### config.mk
export PLATFORM = ihp-sg13g2
export DESIGN_NAME = timer_cmd_serializer
export DESIGN_NICKNAME = d
export VERILOG_FILES = /design/src/rtl/timer_cmd_pkg.sv /design/src/rtl/cmd_fifo.sv /design/src/rtl/timer_cmd_serializer.sv
export SDC_FILE = /design/constraint.sdc
export NUM_CORES = 1
export LEC_CHECK = 0
export BUFFER_PORTS_ARGS = -buffer_cell sg13g2_buf_2
export CAP_MARGIN = 40
export CORE_MARGIN = 22
export CORE_UTILIZATION = 55
export DETAILED_ROUTE_END_ITERATION = 8
export PLACE_DENSITY = 0.76
export SYNTH_ARGS = -nofsm -noshare
export SYNTH_HDL_FRONTEND = slang
export SYNTH_SLANG_ARGS = --single-unit
### constraint.sdc
create_clock -name clk -period 1.9 [get_ports clk]
set_input_delay 0.285 -clock clk [delete_from_list [all_inputs] [get_ports clk]]
set_output_delay 0.285 -clock clk [all_outputs]
set_load 0.005 [all_outputs]
### src/rtl/timer_cmd_pkg.sv
// Shared definitions for the serial-pattern timer command serializer.
// Holds the controller state encoding and the frame layout constants.
package timer_cmd_pkg;

    typedef enum logic [2:0] {
        IDLE      = 3'd0,
        GAP       = 3'd1,
        SEND      = 3'd2,
        WAIT_DONE = 3'd3,
        ACK       = 3'd4
    } state_t;

    // Pattern the timer searches for before it latches a delay nibble.
    localparam logic [3:0] PREAMBLE   = 4'b1101;
    localparam int         FRAME_BITS = 8;

endpackage

### src/rtl/cmd_fifo.sv
// Synchronous command queue with registered full/empty/level.
// Read data is registered: the popped word appears on rd_data_o the cycle
// after the pop and is held until the next pop.
module cmd_fifo #(
    parameter int WIDTH = 4,
    parameter int DEPTH = 4
) (
    input  logic                     clk,
    input  logic                     reset,
    input  logic                     push_i,
    input  logic [WIDTH-1:0]         wr_data_i,
    input  logic                     pop_i,
    output logic [WIDTH-1:0]         rd_data_o,
    output logic                     full_o,
    output logic                     empty_o,
    output logic [$clog2(DEPTH):0]   level_o
);

    localparam int AW = $clog2(DEPTH);

    logic [WIDTH-1:0] mem [DEPTH];
    logic [AW-1:0]    wr_ptr_q, rd_ptr_q;
    logic [AW:0]      count_q, count_d;
    logic             full_q, empty_q;
    logic [WIDTH-1:0] rd_data_q;
    logic             push_ok, pop_ok;

    // Requests are qualified here so callers may hold push/pop freely.
    assign push_ok = push_i && !full_q;
    assign pop_ok  = pop_i && !empty_q;

    // Occupancy bookkeeping; a simultaneous push and pop leaves it unchanged.
    always_comb begin
        count_d = count_q;
        if (push_ok && !pop_ok) begin
            count_d = count_q + 1'b1;
        end else if (!push_ok && pop_ok) begin
            count_d = count_q - 1'b1;
        end
    end

    // Storage write port, kept reset-free so it maps onto RAM.
    always_ff @(posedge clk) begin
        if (push_ok) begin
            mem[wr_ptr_q] <= wr_data_i;
        end
    end

    // Registered read port; only updates on a pop.
    always_ff @(posedge clk) begin
        if (pop_ok) begin
            rd_data_q <= mem[rd_ptr_q];
        end
    end

    // Pointers and flags; pointers wrap naturally since DEPTH is a power of two.
    always_ff @(posedge clk) begin
        if (reset) begin
            wr_ptr_q <= '0;
            rd_ptr_q <= '0;
            count_q  <= '0;
            full_q   <= 1'b0;
            empty_q  <= 1'b1;
        end else begin
            if (push_ok) begin
                wr_ptr_q <= wr_ptr_q + 1'b1;
            end
            if (pop_ok) begin
                rd_ptr_q <= rd_ptr_q + 1'b1;
            end
            count_q <= count_d;
            full_q  <= (count_d == (AW+1)'(DEPTH));
            empty_q <= (count_d == '0);
        end
    end

    assign rd_data_o = rd_data_q;
    assign full_o    = full_q;
    assign empty_o   = empty_q;
    assign level_o   = count_q;

endmodule

### src/rtl/timer_cmd_serializer.sv
// Queues 4-bit delay commands and serializes each as a {1101, delay} frame
// on the timer's data line, then waits for done and returns a one-cycle ack.
// Optional done watchdog and sticky wdog_err port: define TIMER_WDOG_EN.
module timer_cmd_serializer
    import timer_cmd_pkg::*;
#(
    parameter int FIFO_DEPTH  = 4,
    parameter int IDLE_GAP    = 2,
    parameter int WDOG_CYCLES = 20000
) (
    input  logic                          clk,
    input  logic                          reset,
    input  logic                          cmd_valid,
    input  logic [3:0]                    cmd_delay,
    output logic                          cmd_ready,
    output logic                          data,
    input  logic                          done,
    output logic                          ack,
    output logic                          busy,
    output logic [$clog2(FIFO_DEPTH):0]   fifo_level,
    output logic [7:0]                    frames_done
`ifdef TIMER_WDOG_EN
    ,
    output logic                          wdog_err
`endif
);

    localparam int GAP_W = (IDLE_GAP > 1) ? $clog2(IDLE_GAP) : 1;
    localparam logic [GAP_W-1:0] GAP_LAST = GAP_W'(IDLE_GAP - 1);
    localparam logic [2:0]       BIT_LAST = 3'(FRAME_BITS - 1);

    state_t                  state_q, state_d;
    logic [GAP_W-1:0]        gap_cnt_q, gap_cnt_d;
    logic [2:0]              bit_cnt_q, bit_cnt_d;
    logic [FRAME_BITS-1:0]   shift_q, shift_d;
    logic                    data_q, data_d;
    logic                    ack_q, ack_d;
    logic [7:0]              frames_q, frames_d;

    logic                    fifo_pop;
    logic [3:0]              fifo_rd_data;
    logic                    fifo_full, fifo_empty;

`ifdef TIMER_WDOG_EN
    localparam int WD_W = $clog2(WDOG_CYCLES + 1);
    localparam logic [WD_W-1:0] WD_LAST = WD_W'(WDOG_CYCLES - 1);
    logic [WD_W-1:0]         wd_cnt_q, wd_cnt_d;
    logic                    wdog_err_q, wdog_err_d;
`endif

    cmd_fifo #(
        .WIDTH (4),
        .DEPTH (FIFO_DEPTH)
    ) u_fifo (
        .clk       (clk),
        .reset     (reset),
        .push_i    (cmd_valid),
        .wr_data_i (cmd_delay),
        .pop_i     (fifo_pop),
        .rd_data_o (fifo_rd_data),
        .full_o    (fifo_full),
        .empty_o   (fifo_empty),
        .level_o   (fifo_level)
    );

    // Frame sequencing. The head is popped in IDLE; because the queue read is
    // registered, the word is loaded into the shifter on the GAP->SEND
    // transition, which is always at least one cycle after the pop.
    always_comb begin
        state_d   = state_q;
        gap_cnt_d = gap_cnt_q;
        bit_cnt_d = bit_cnt_q;
        shift_d   = shift_q;
        data_d    = 1'b0;
        ack_d     = 1'b0;
        frames_d  = frames_q;
        fifo_pop  = 1'b0;
`ifdef TIMER_WDOG_EN
        wd_cnt_d   = wd_cnt_q;
        wdog_err_d = wdog_err_q;
`endif
        case (state_q)
            IDLE: begin
                if (!fifo_empty) begin
                    fifo_pop  = 1'b1;
                    gap_cnt_d = '0;
                    state_d   = GAP;
                end
            end
            GAP: begin
                if (gap_cnt_q == GAP_LAST) begin
                    shift_d   = {PREAMBLE, fifo_rd_data};
                    bit_cnt_d = '0;
                    state_d   = SEND;
                end else begin
                    gap_cnt_d = gap_cnt_q + 1'b1;
                end
            end
            SEND: begin
                data_d    = shift_q[FRAME_BITS-1];
                shift_d   = {shift_q[FRAME_BITS-2:0], 1'b0};
                bit_cnt_d = bit_cnt_q + 1'b1;
                if (bit_cnt_q == BIT_LAST) begin
                    state_d = WAIT_DONE;
`ifdef TIMER_WDOG_EN
                    wd_cnt_d = '0;
`endif
                end
            end
            WAIT_DONE: begin
                if (done) begin
                    ack_d    = 1'b1;
                    frames_d = frames_q + 8'd1;
                    state_d  = ACK;
                end
`ifdef TIMER_WDOG_EN
                else if (wd_cnt_q == WD_LAST) begin
                    wdog_err_d = 1'b1;
                    state_d    = IDLE;
                end else begin
                    wd_cnt_d = wd_cnt_q + 1'b1;
                end
`endif
            end
            ACK: begin
                state_d = IDLE;
            end
            default: begin
                state_d = IDLE;
            end
        endcase
    end

    // State and output registers; reset also drops any in-flight frame.
    always_ff @(posedge clk) begin
        if (reset) begin
            state_q   <= IDLE;
            gap_cnt_q <= '0;
            bit_cnt_q <= '0;
            shift_q   <= '0;
            data_q    <= 1'b0;
            ack_q     <= 1'b0;
            frames_q  <= '0;
        end else begin
            state_q   <= state_d;
            gap_cnt_q <= gap_cnt_d;
            bit_cnt_q <= bit_cnt_d;
            shift_q   <= shift_d;
            data_q    <= data_d;
            ack_q     <= ack_d;
            frames_q  <= frames_d;
        end
    end

`ifdef TIMER_WDOG_EN
    // Done-timeout counter and sticky error flag.
    always_ff @(posedge clk) begin
        if (reset) begin
            wd_cnt_q   <= '0;
            wdog_err_q <= 1'b0;
        end else begin
            wd_cnt_q   <= wd_cnt_d;
            wdog_err_q <= wdog_err_d;
        end
    end

    assign wdog_err = wdog_err_q;
`endif

    assign cmd_ready   = !fifo_full;
    assign data        = data_q;
    assign ack         = ack_q;
    assign busy        = (state_q != IDLE) || !fifo_empty;
    assign frames_done = frames_q;

endmodule

; ---- Yosys cells after proc, flatten, opt, wreduce, memory -nomap -nowiden
; Memory sizes are Yosys's and may differ from the RTL's. A register that Yosys moved wholly into a read port is not among the register bits.
; Index checks and enable logic that the tools add are counted.
[totals]
memories = 1
regBits = 34
word_cells = 70
ram_bits = 16
[op_classes]
n_bitwise = 2
addsub = 7
n_reduce_logical = 20
n_mux = 19
eq_ne = 9
[memory_table]
columns = memory, words, word_bits, read_ports, rd_clocked_by_memory_dff, write_ports, line
row1 = u_fifo.mem, 4, 4, 1, 1, 1, cmd_fifo.sv:21  ; logic [WIDTH-1:0] mem [DEPTH];
[ops]
columns = operator, count
row1 = two-way mux 3 bit, 7
row2 = case mux 8 bit (2 select lines), 1
row3 = case mux 3 bit (4 select lines), 1
row4 = "adder 8 x 1 -> 8 bit, second input constant", 1
row5 = two-way mux 8 bit, 1
row6 = "!= test 2 bit, second input constant", 4
row7 = two-way mux 1 bit, 7
row8 = "adder 3 x 1 -> 3 bit, second input constant", 2
row9 = "== test 3 x 2 -> 1 bit, second input constant", 2
row10 = "== test 3 bit, second input constant", 2
row11 = zero test 3 bit, 2
row12 = case mux 3 bit (2 select lines), 1
row13 = AND reduction 2 bit, 3
row14 = "adder 2 x 1 -> 2 bit, second input constant", 2
row15 = logical AND 1 bit, 4
row16 = zero test 1 bit, 4
row17 = AND reduction 4 bit, 1
row18 = nonzero test 2 bit, 2
row19 = OR reduction 2 bit, 2
row20 = "== test 3 x 1 -> 1 bit, second input constant", 1
row21 = nonzero test 3 bit, 1
row22 = "subtractor 3 x 1 -> 3 bit, second input constant", 1
row23 = NOT 1 bit, 2
row24 = case mux 1 bit (2 select lines), 1
row25 = 2 further kinds, 2

; ---- Longest topological paths before layout
; Gate-level depths: netlist (run 1).
[depth]
word_depth = 7
mapped_depth = 6

; ---- Modules after synthesis
; A second synthesis (run 1) with hierarchy kept.
[unflattened]
hier_cells = 239
area_unflattened_um2 = 4773.5
[modules_own_cells]
columns = module, area_each_um2, instances, seq_area_each_um2, cells_each
row1 = cmd_fifo, 2467.4, 1, 1420.7, 103
row2 = timer_cmd_serializer, 2306.1, 1, 1224.7, 136

; ---- Worst setup path after synthesis (run 1)
; Ideal clock, no wire load.
[synth_timing]
kind = input to register
from = in cmd_valid
to = mem u_fifo.mem[3][0]
n_path_buf = 0
t_arrival_ns = 0.902
setup_slack_ns = 0.877
setup_time_ns = 0.122
stages = 4
cell_sequence = nor2b_2 nand2_1 nor2_1 mux2_1
[synth_via]
elab_chain_cells = 3
[synth_rtl]
columns = item, line
row1 = "start, declared", timer_cmd_serializer.sv:13  ; input logic cmd_valid,
row2 = logical AND 1 bit, cmd_fifo.sv:29  ; assign push_ok = push_i && !full_q;
row3 = two-way mux 1 bit, cmd_fifo.sv:44  ; if (push_ok) begin
row4 = two-way mux 1 bit (implied by the code), cmd_fifo.sv:45  ; mem[wr_ptr_q] <= wr_data_i;
row5 = "end, declared", cmd_fifo.sv:21
; Every way passes these cells.

; ---- Final worst setup path (run 1)
[layout_timing]
from = reg state_q[0]
to = reg frames_q[6] (netlist: frames_done[6])
[layout_via]
elab_chain_cells = 2
[layout_rtl]
columns = item, line
row1 = "start, declared", timer_cmd_serializer.sv:32  ; state_t state_q, state_d;
row2 = "start signal, assigned", timer_cmd_serializer.sv:145  ; state_q <= state_d;
row3 = == test 3 x 2 -> 1 bit, timer_cmd_serializer.sv:82  ; case (state_q)
row4 = AND reduction 2 bit (no line), --
row5 = "end signal, assigned", timer_cmd_serializer.sv:151  ; frames_q <= frames_d;
row6 = "end, declared", timer_cmd_serializer.sv:38  ; logic [7:0] frames_q, frames_d;
; Every way passes these cells.
; A chain may end at the register's enable or synchronous reset.

==> flow_metrics.py, run 1 <==
metrics = {
    "clocking": {
        "hold_buffers": 0,
        "root_buffer": "buf_4",
        "clk_pin_slew_ns": 0.05,
        "clockBufferDepth": 2,
        "cts_sinks": 54,
        "numCtsBuffers": 9,
        "insertion_delay_ns": 0.23,
        "htreeDepth": 3,
        "cts_tree": "built",
        "cts_setup_buffers": 0,
        "cts_resized": 0,
    },
    "placement": {
        "io_buffers": 22,
        "hpwl_um": 5330,
        "place_area_um2": 5330,
        "dp_cells": 328,
        "gp_congestion": 0.483,
    },
    "layout": {
        "drive_gt1_share_pct": 10.3,
        "num_antenna_cells": 0,
        "stdcell_count": 339,
        "final_nets": 347,
        "area_delta_synth_final_pct": 14.6,
        "mostFrequentLayoutCells": "dfrbpq_1, tiehi, nor2_1",
        "num-fill-cells": 421,
        "final_area_um2": 5470,
    },
    "sta": {
        "grt_setup_unrepaired": "no",
        "finalSetupTns_ns": 0,
        "hold_viol": 0,
        "finalMaxSlewViolations": 0,
        "min_period_ns": 1.27,
        "slew_headroom_pct": 84.8,
        "setup_viol": 0,
        "worstMarginPinSlew_ns": 0.381,
        "skew_ns": 0.00316,
        "drv_fanout": 0,
        "period_share_pct": 66.7,
        "timing.fmax_ghz": 0.789,
    },
    "worst_setup_path": {
        "timing_worst_setup_path_type": "reg -> reg",
        "cp_top_family": "simple AND/OR/NAND/NOR gates",
        "cpMaxStageDelayCell": "or4_1",
        "critical_path.max_fanout": 6,
        "critical_path.cell_chain": "buf_1, nand3b_1, or4_1, or3_1, a21oi_1",
        "cp-start-kind": "flop",
        "cp-end-kind": "flop",
        "critPathMaxStageDelay_ns": 0.31,
        "arrival_ns": 1.37,
        "worst-path-buf-inv": 1,
        "required_ns": 2.00,
    },
    "global_routing": {
        "grt_pass1_wl_um": 11300,
        "grt_pass1_vias": 1978,
        "grt_start_max_net_pins": 9,
        "grt_antenna_before_repair": 0,
        "overflow": 0,
        "track_usage_pct": 5.13,
    },
    "floorplan": {
        "core-area_um2": 8400,
        "ios": 23,
        "rows": 24,
        "start_util_pct": 56.8,
        "die_w_um": 137,
        "nWellTaps": 0,
        "die_h_um": 137,
        "die_area_um2": 18800,
    },
    "worst_hold_path": {
        "hp-class": "in -> reg",
    },
    "pwr": {
        "p_leak_nw": 205,
        "irDropWorstVdd_v": 0.00389,
        "power_w": 0.00321,
        "powerDensity_nw_per_um2": 586,
    },
    "detailed_routing": {
        "avgViaCountPerCell": 5.41,
        "drtIter0Drc": 69,
        "drt-pass1-iter-count": 4,
        "drc": 0,
        "detail-route-antenna-nets": 0,
        "vias": 1833,
        "wl_per_cell_um": 20.0,
        "drt_wl_total_um": 6770,
    },
    "yosys": {
        "yosys_warnings": 1,
        "synth_area_leaders": "dfrbpq_1, mux2_1, nor3_1",
        "yosysTopAreaCellShare_pct": 55.4,
        "syn_area_per_cell_um2": 19.0,
        "ys_ff_latch": 54,
        "yosys.area.top_type": "dfrbpq_1",
        "seq_area_frac_synth_pct": 55.4,
        "synth_cells": 251,
        "netlist_area_um2": 4770,
        "synth_cell_types": 33,
    },
    "job": {
        "drv_cap": 0,
    },
    "status": {
        "status": "complete, no violations",
    },
}
-- cell type report --
class	instances	area (µm²)	area share [%]
timing repair buffer	35	294	5.37
clock buffer	9	131	2.39
sequential	54	2650	48.4
tie	54	392	7.16
multi-input combinational	169	1910	34.9
inverter	16	87.1	1.59
clock inverter	2	10.9	0.199
-- cells by family (layout without fill, tap and decap cells) --
family	Yosys count	after routing	synth area share [%]
compound gates	33	33	6.69
flops	54	54	55.4
mux	22	22	10.0
buf+inv	27	62	4.37
other cells	1	54	0.152
simple gates	103	103	20.0
xor+xnor	11	11	3.35
-- power by group --
part / internal [W] / switching (W)
logic: 0.000371 / 0.000319
registers: 0.00196 / 0.000148
clock network: 0.000178 / 0.000229
total: 0.00251 / 0.000696
-- path summary, 6_finish.rpt --
check	from	to	slack (ns)	cells after the start
worst max-delay path	state_q[0]	frames_done[6]	0.63	5
worst min-delay path	cmd_delay[0]	u_fifo.mem[2][0]	0.27	2
worst max register to register	state_q[0]	frames_done[6]	0.63	5
worst min register to register	shift_q[7]	data	0.29	2
-- Yosys cell counts, drive strengths merged --
| library cell | number |
|---|---|
| dfrbpq | 54 |
| nor2 | 27 |
| nor3 | 22 |
| a21oi | 18 |
| mux2 | 18 |
| inv | 16 |
| nand2 | 12 |
| buf | 11 |
| o21ai | 10 |
| xnor2 | 10 |
| nand3 | 8 |
| nand2b | 7 |
| and3 | 6 |
| nor4 | 5 |
| mux4 | 4 |
| nand3b | 4 |
| a21o | 3 |
| or2 | 3 |
| or4 | 3 |
| a22oi | 2 |
| nor2b | 2 |
| or3 | 2 |
| and2 | 1 |
| nand4 | 1 |
| tiehi | 1 |
| xor2 | 1 |
-- metrics by stage --
step                      util [%]  setup slack, ns  hold WS [ns]
after floorplan                  -            0.877         0.259
after global placement        63.4            0.671         0.273
after detailed placement      63.4            0.656         0.277
after CTS                     65.1            0.635         0.261
after global routing          65.1            0.555         0.251
final                         65.1            0.632         0.270
-- metal layers --
metal   wire length (µm)  global-route usage (%)
Metal5                 0                       0
Metal4                30                       0
Metal3              2880                    7.76
Metal2              3870                    13.5
-- registers in the layout, summed over array words and instances (netlist names) --
signal and count:
u_fifo.mem 16, frames_done 8, shift_q 8, u_fifo.rd_data_o 4, bit_cnt_q 3, state_q 3, u_fifo.level_o 3, u_fifo.rd_ptr_q 2
u_fifo.wr_ptr_q 2, ack 1, data 1, gap_cnt_q 1, u_fifo.empty_o 1, u_fifo.full_o 1
(Power assumes the default switching activity.)
==> inputs of run 2 (changes only) <==
- CORE_UTILIZATION: 55 -> 53
- clock period: 1.9 -> 1.14 ns (I/O delays scaled with it)
==> run 2 against run 1 <==
Effect of this change: die area is 2.6% higher; critical path depth is 1 lower; hold slack worse by 0.15 ns; core utilization is 0.33 points lower; fmax is 20% higher; setup slack worse by 0.54 ns; clock power is 69% higher; critical endpoint unchanged; sequential cell count stayed put; critical path type unchanged; cell count is 2.7% higher; first-iteration DRC count is 75% higher; count of clock-buffer cells in the layout stayed put; register-to-register slack worse by 0.54 ns.
==> flow_metrics.py, run 2 (synthesis gave the netlist of run 1 again) <==
metrics = {
    "detailed_routing": {
        "detail-route-antenna-nets": 0,
        "drt_wl_total_um": 6680,
        "maxUsedRoutingLayer": "Metal4",
        "wl_per_cell_um": 19.2,
        "drtIter0Drc": 121,
        "metal3WireLength_um": 2850,
        "drt-pass1-iter-count": 4,
        "wl_metal4_um": 90,
        "drc": 0,
        "wl_metal2_um": 3740,
        "avgViaCountPerCell": 5.43,
        "vias": 1888,
    },
    "sta": {
        "slew_headroom_pct": 89.2,
        "drv_fanout": 0,
        "hold_viol": 0,
        "final.setup.worst_slack_ns": 0.0877,
        "skew_ns": 0.00523,
        "worstMarginPinSlew_ns": 0.271,
        "grt_setup_unrepaired": "no",
        "timing.fmax_ghz": 0.950,
        "min_period_ns": 1.05,
        "setup_viol": 0,
        "period_share_pct": 92.3,
        "finalMaxSlewViolations": 0,
        "finalSetupTns_ns": 0,
    },
    "job": {
        "drv_cap": 0,
    },
    "layout": {
        "drive_gt1_share_pct": 12.1,
        "largest_reg_flops": 16,
        "final_area_um2": 5560,
        "final_nets": 356,
        "stdcell_count": 348,
        "num_antenna_cells": 0,
        "mostFrequentLayoutCells": "tiehi, dfrbpq_1, nor2_1",
        "final_common_cell": "tiehi",
        "top_register": "u_fifo.mem",
        "area_delta_synth_final_pct": 16.4,
    },
    "placement": {
        "hpwl_um": 5160,
        "dp_slack_ns": 0.0654,
        "dp_cells": 336,
        "io_buffers": 22,
        "place_area_um2": 5400,
        "gp_congestion": 0.485,
    },
    "floorplan": {
        "nWellTaps": 0,
        "die_area_um2": 19300,
        "start_util_pct": 55.6,
        "ios": 23,
        "core-area_um2": 8580,
        "rows": 24,
        "die_h_um": 139,
        "die_w_um": 139,
    },
    "clocking": {
        "clk_pin_slew_ns": 0.05,
        "numCtsBuffers": 9,
        "htreeDepth": 3,
        "insertion_delay_ns": 0.23,
        "root_buffer": "buf_4",
        "cts_tree": "built",
        "cts_sinks": 54,
        "clockBufferDepth": 2,
    },
    "worst_setup_path": {
        "arrival_ns": 1.15,
        "worst-path-buf-inv": 0,
        "cpMaxStageDelayCell": "or4_1",
        "critPathMaxStageDelay_ns": 0.27,
        "critical_path.cell_chain": "nand3b_1, or4_1, or3_1, a21oi_1",
        "timing_worst_setup_path_type": "reg -> reg",
        "cp.depth": 4,
        "required_ns": 1.24,
        "cp_top_family": "simple AND/OR/NAND/NOR gates",
        "critical_path.max_fanout": 5,
        "cp-end-kind": "flop",
        "cp-start-kind": "flop",
        "r2r_cells": 4,
    },
    "global_routing": {
        "track_usage_pct": 4.93,
        "grt_antenna_before_repair": 0,
        "grt_pass1_wl_um": 10900,
        "overflow": 0,
        "grt_start_max_net_pins": 9,
        "grt_pass1_vias": 1916,
    },
    "pwr": {
        "p_leak_nw": 215,
        "powerDensity_nw_per_um2": 967,
        "irDropWorstVdd_v": 0.00642,
    },
    "worst_hold_path": {
        "hold_depth": 2,
        "hp-class": "in -> reg",
    },
    "status": {
        "status": "complete, no violations",
    },
}
==> run 2: cell types whose count changed in the layout (fill, tap and decap cells not counted) <==
cell,delta
buf_1,+5
buf_2,+3
dfrbpq_1,-2
dfrbpq_2,+2
buf_4,+1
nor2_1,-1
nor2_2,+1
==> run 2: worst register-to-register path, stage delays in order (launching register included) <==
cell and delay [ns]:
dfrbpq_1 0.22, nand3b_1 0.18, or4_1 0.27, or3_1 0.16, a21oi_1 0.09
==> run 2: area by class of cell <==
class | count | area [µm²]
clock buffer | 9 | 131
sequential | 54 | 2650
multi-input combinational | 169 | 1910
fill | 421 | 3020
timing repair buffer | 44 | 372
clock inverter | 2 | 10.9
tie | 54 | 392
inverter | 16 | 87.1
==> run 2: metal layers <==
layer / global-route usage (%) / vias up
Metal5: 0 / -
Metal4: 0 / 0
Metal3: 7.56 / 16
Metal2: 12.8 / 820
Metal1: - / 1052
==> run 2: metrics by stage <==
step | utilization (%) | hold WS (ns) | power [W]
after CTS | 64.6 | 0.109 | 0.00541
after global routing | 64.8 | 0.104 | 0.00564
final | 64.8 | 0.117 | 0.00538
after detailed placement | 62.9 | 0.279 | 0.00471
after global placement | 62.9 | 0.277 | 0.00468
after floorplan | - | 0.259 | 0.00445
==> run 2: path summary, 6_finish.rpt <==
| kind | startpoint | end | slack [ns] |
|---|---|---|---|
| worst min-delay path | reset | shift_q[6] | 0.12 |
| worst max register to register | state_q[2] | frames_done[6] | 0.09 |
| worst min register to register | shift_q[0] | shift_q[0] | 0.30 |
| worst max-delay path | state_q[2] | frames_done[6] | 0.09 |
==> run 2: repair_timing <==
action | CTS | global route
resized for setup | 0 | 3
setup buffers | 0 | 1
endpoints found under the setup margin | 0 | 8
hold endpoints to repair | 0 | 0
hold buffers | 0 | 0
==> run 2: power by group <==
group	switching (W)	internal [W]
Sequential	0.000240	0.00327
Combinational	0.000532	0.000643
Clock	0.000390	0.000297
Total	0.00116	0.00421
==> inputs of run 3 (changes only) <==
- CORE_UTILIZATION: 53 -> 40
- PLACE_DENSITY: 0.76 -> 0.6
==> run 3 against run 2 <==
Effect of this change: setup slack got worse by 0.015 ns; clock power increased by 1%; fmax decreased by 1.4%; via count increased by 1.0%; sequential power about the same; first-iteration DRC count decreased by 42%; largest power group unchanged.
==> flow_metrics.py, run 3 (synthesis gave the netlist of run 1 again) <==
metrics = {
    "clocking": {
        "htreeDepth": 3,
        "hold_buffers": 0,
        "cts_sinks": 54,
        "numCtsBuffers": 9,
        "clk_pin_slew_ns": 0.05,
        "clockBufferDepth": 2,
        "root_buffer": "buf_4",
        "insertion_delay_ns": 0.24,
        "cts_tree": "built",
    },
    "pwr": {
        "swShare_pct": 21.8,
        "irDropWorstVdd_v": 0.00845,
        "seq_power_share_pct": 64.5,
        "netSwitchingPower_w": 0.00119,
        "p_clk_share_pct": 12.8,
        "p_comb_share_pct": 22.8,
        "power_w": 0.00545,
        "p_leak_nw": 390,
        "internal_power_w": 0.00426,
        "powerDensity_nw_per_um2": 972,
    },
    "layout": {
        "fin_util_pct": 48.6,
        "num-fill-cells": 684,
        "largest_reg_flops": 16,
        "final_common_cell": "tiehi",
        "num_antenna_cells": 0,
        "regArea_um2": 2650,
        "final_area_um2": 5600,
        "drive_gt1_share_pct": 13.1,
        "stdcell_count": 351,
        "mostFrequentLayoutCells": "tiehi, dfrbpq_1, buf_2",
        "multi_input_area_um2": 1910,
        "top_register": "u_fifo.mem",
        "final_nets": 359,
        "area_delta_synth_final_pct": 17.5,
    },
    "worst_setup_path": {
        "cp-end-kind": "flop",
        "cp-start-kind": "flop",
        "timing_worst_setup_path_type": "reg -> reg",
        "required_ns": 1.25,
        "arrival_ns": 1.18,
        "critical_path.max_fanout": 5,
    },
    "floorplan": {
        "rows": 28,
        "nWellTaps": 0,
        "die_w_um": 153,
        "start_util_pct": 41.4,
        "core-area_um2": 11500,
        "ios": 23,
        "die_area_um2": 23500,
        "die_h_um": 153,
    },
    "global_routing": {
        "use_metal2_pct": 10.0,
        "track_usage_pct": 4.26,
        "metal3_usage_pct": 7.30,
        "grt_antenna_before_repair": 0,
        "grt.busiest_layer": "Metal2",
        "globalRoutemetal4Util_pct": 0,
        "grt_pass1_vias": 1986,
        "overflow": 0,
        "grt_pass1_wl_um": 11400,
        "grt_start_max_net_pins": 9,
    },
    "placement": {
        "dp_cells": 336,
        "hpwl_um": 5080,
        "io_buffers": 22,
        "gp_congestion": 0.486,
        "place_area_um2": 5390,
    },
    "detailed_routing": {
        "wl_per_cell_um": 19.8,
        "detail-route-antenna-nets": 0,
        "drc": 0,
        "drt_wl_total_um": 6960,
        "vias": 1907,
        "drtIter0Drc": 70,
        "drt-pass1-iter-count": 4,
        "avgViaCountPerCell": 5.43,
    },
    "sta": {
        "drv_fanout": 0,
        "slew_headroom_pct": 89.7,
        "finalMaxSlewViolations": 0,
        "skew_ns": 0.00650,
        "hold_viol": 0,
        "timing.fmax_ghz": 0.937,
        "fin_hold_ws_ns": 0.144,
        "min_period_ns": 1.07,
        "period_share_pct": 93.6,
        "worstMarginPinSlew_ns": 0.257,
        "setup_viol": 0,
    },
    "worst_hold_path": {
        "hp-class": "in -> reg",
    },
    "job": {
        "drv_cap": 0,
    },
    "status": {
        "status": "complete, no violations",
    },
}
## run 3: changes by cell type in the layout (fill, tap and decap cells not counted)
| cell | delta |
|---|---|
| buf_2 | +2 |
| buf_1 | -1 |
| buf_8 | +1 |
| buf_4 | +1 |
## run 3: final cells by class
cell class              instances  area share, %
flip-flops and latches         54           47.3
repair buffers                 47           7.51
clock inverters                 2          0.194
clock buffers                   9           2.33
inverters                      16           1.55
tie cells                      54           6.99
multi-input cells             169           34.2
## run 3: final timing paths
check	start	to	slack, ns	cells after the start
worst max-delay path	state_q[0]	frames_done[6]	0.07	5
worst min-delay path	cmd_delay[1]	u_fifo.mem[3][1]	0.14	2
worst max register to register	state_q[0]	frames_done[6]	0.07	5
worst min register to register	shift_q[7]	data	0.29	2
## run 3: routing by layer
metal	up-vias	routed length, µm
Metal3	32	3240
Metal4	2	123
Metal5	-	11
Metal2	814	3590
Metal1	1059	-
## run 3: worst max-delay path, cell delays in order, from the launching register on
cell and delay (ns):
dfrbpq_2 0.20, buf_2 0.08, nand3b_1 0.13, or4_1 0.30, or3_1 0.16, a21oi_1 0.07
## run 3: metrics by stage
step	setup TNS, ns	setup slack [ns]
after floorplan	0	0.145
after global placement	0	0.107
after detailed placement	0	0.0500
after CTS	0	0.0107
after global routing	-0.0113	-0.00681
final	0	0.0729
## run 3: what timing repair did
item	4_1_cts	5_1_grt
resized for setup	6	5
endpoints found under the setup margin	2	6
setup buffers	1	3
pin swaps	1	1
## run 3: power by group through the flow
| stage | clock [W] | sequential, W | combinational (W) |
|---|---|---|---|
| 6_report | 0.000696 | 0.00351 | 0.00124 |
| 5_1_grt | 0.000790 | 0.00356 | 0.00138 |
| 2_1_floorplan | 0 | 0.00344 | 0.00101 |
| 4_1_cts | 0.000729 | 0.00351 | 0.00121 |
| 3_5_place_dp | 0 | 0.00355 | 0.00117 |
| 3_3_place_gp | 0 | 0.00355 | 0.00117 |
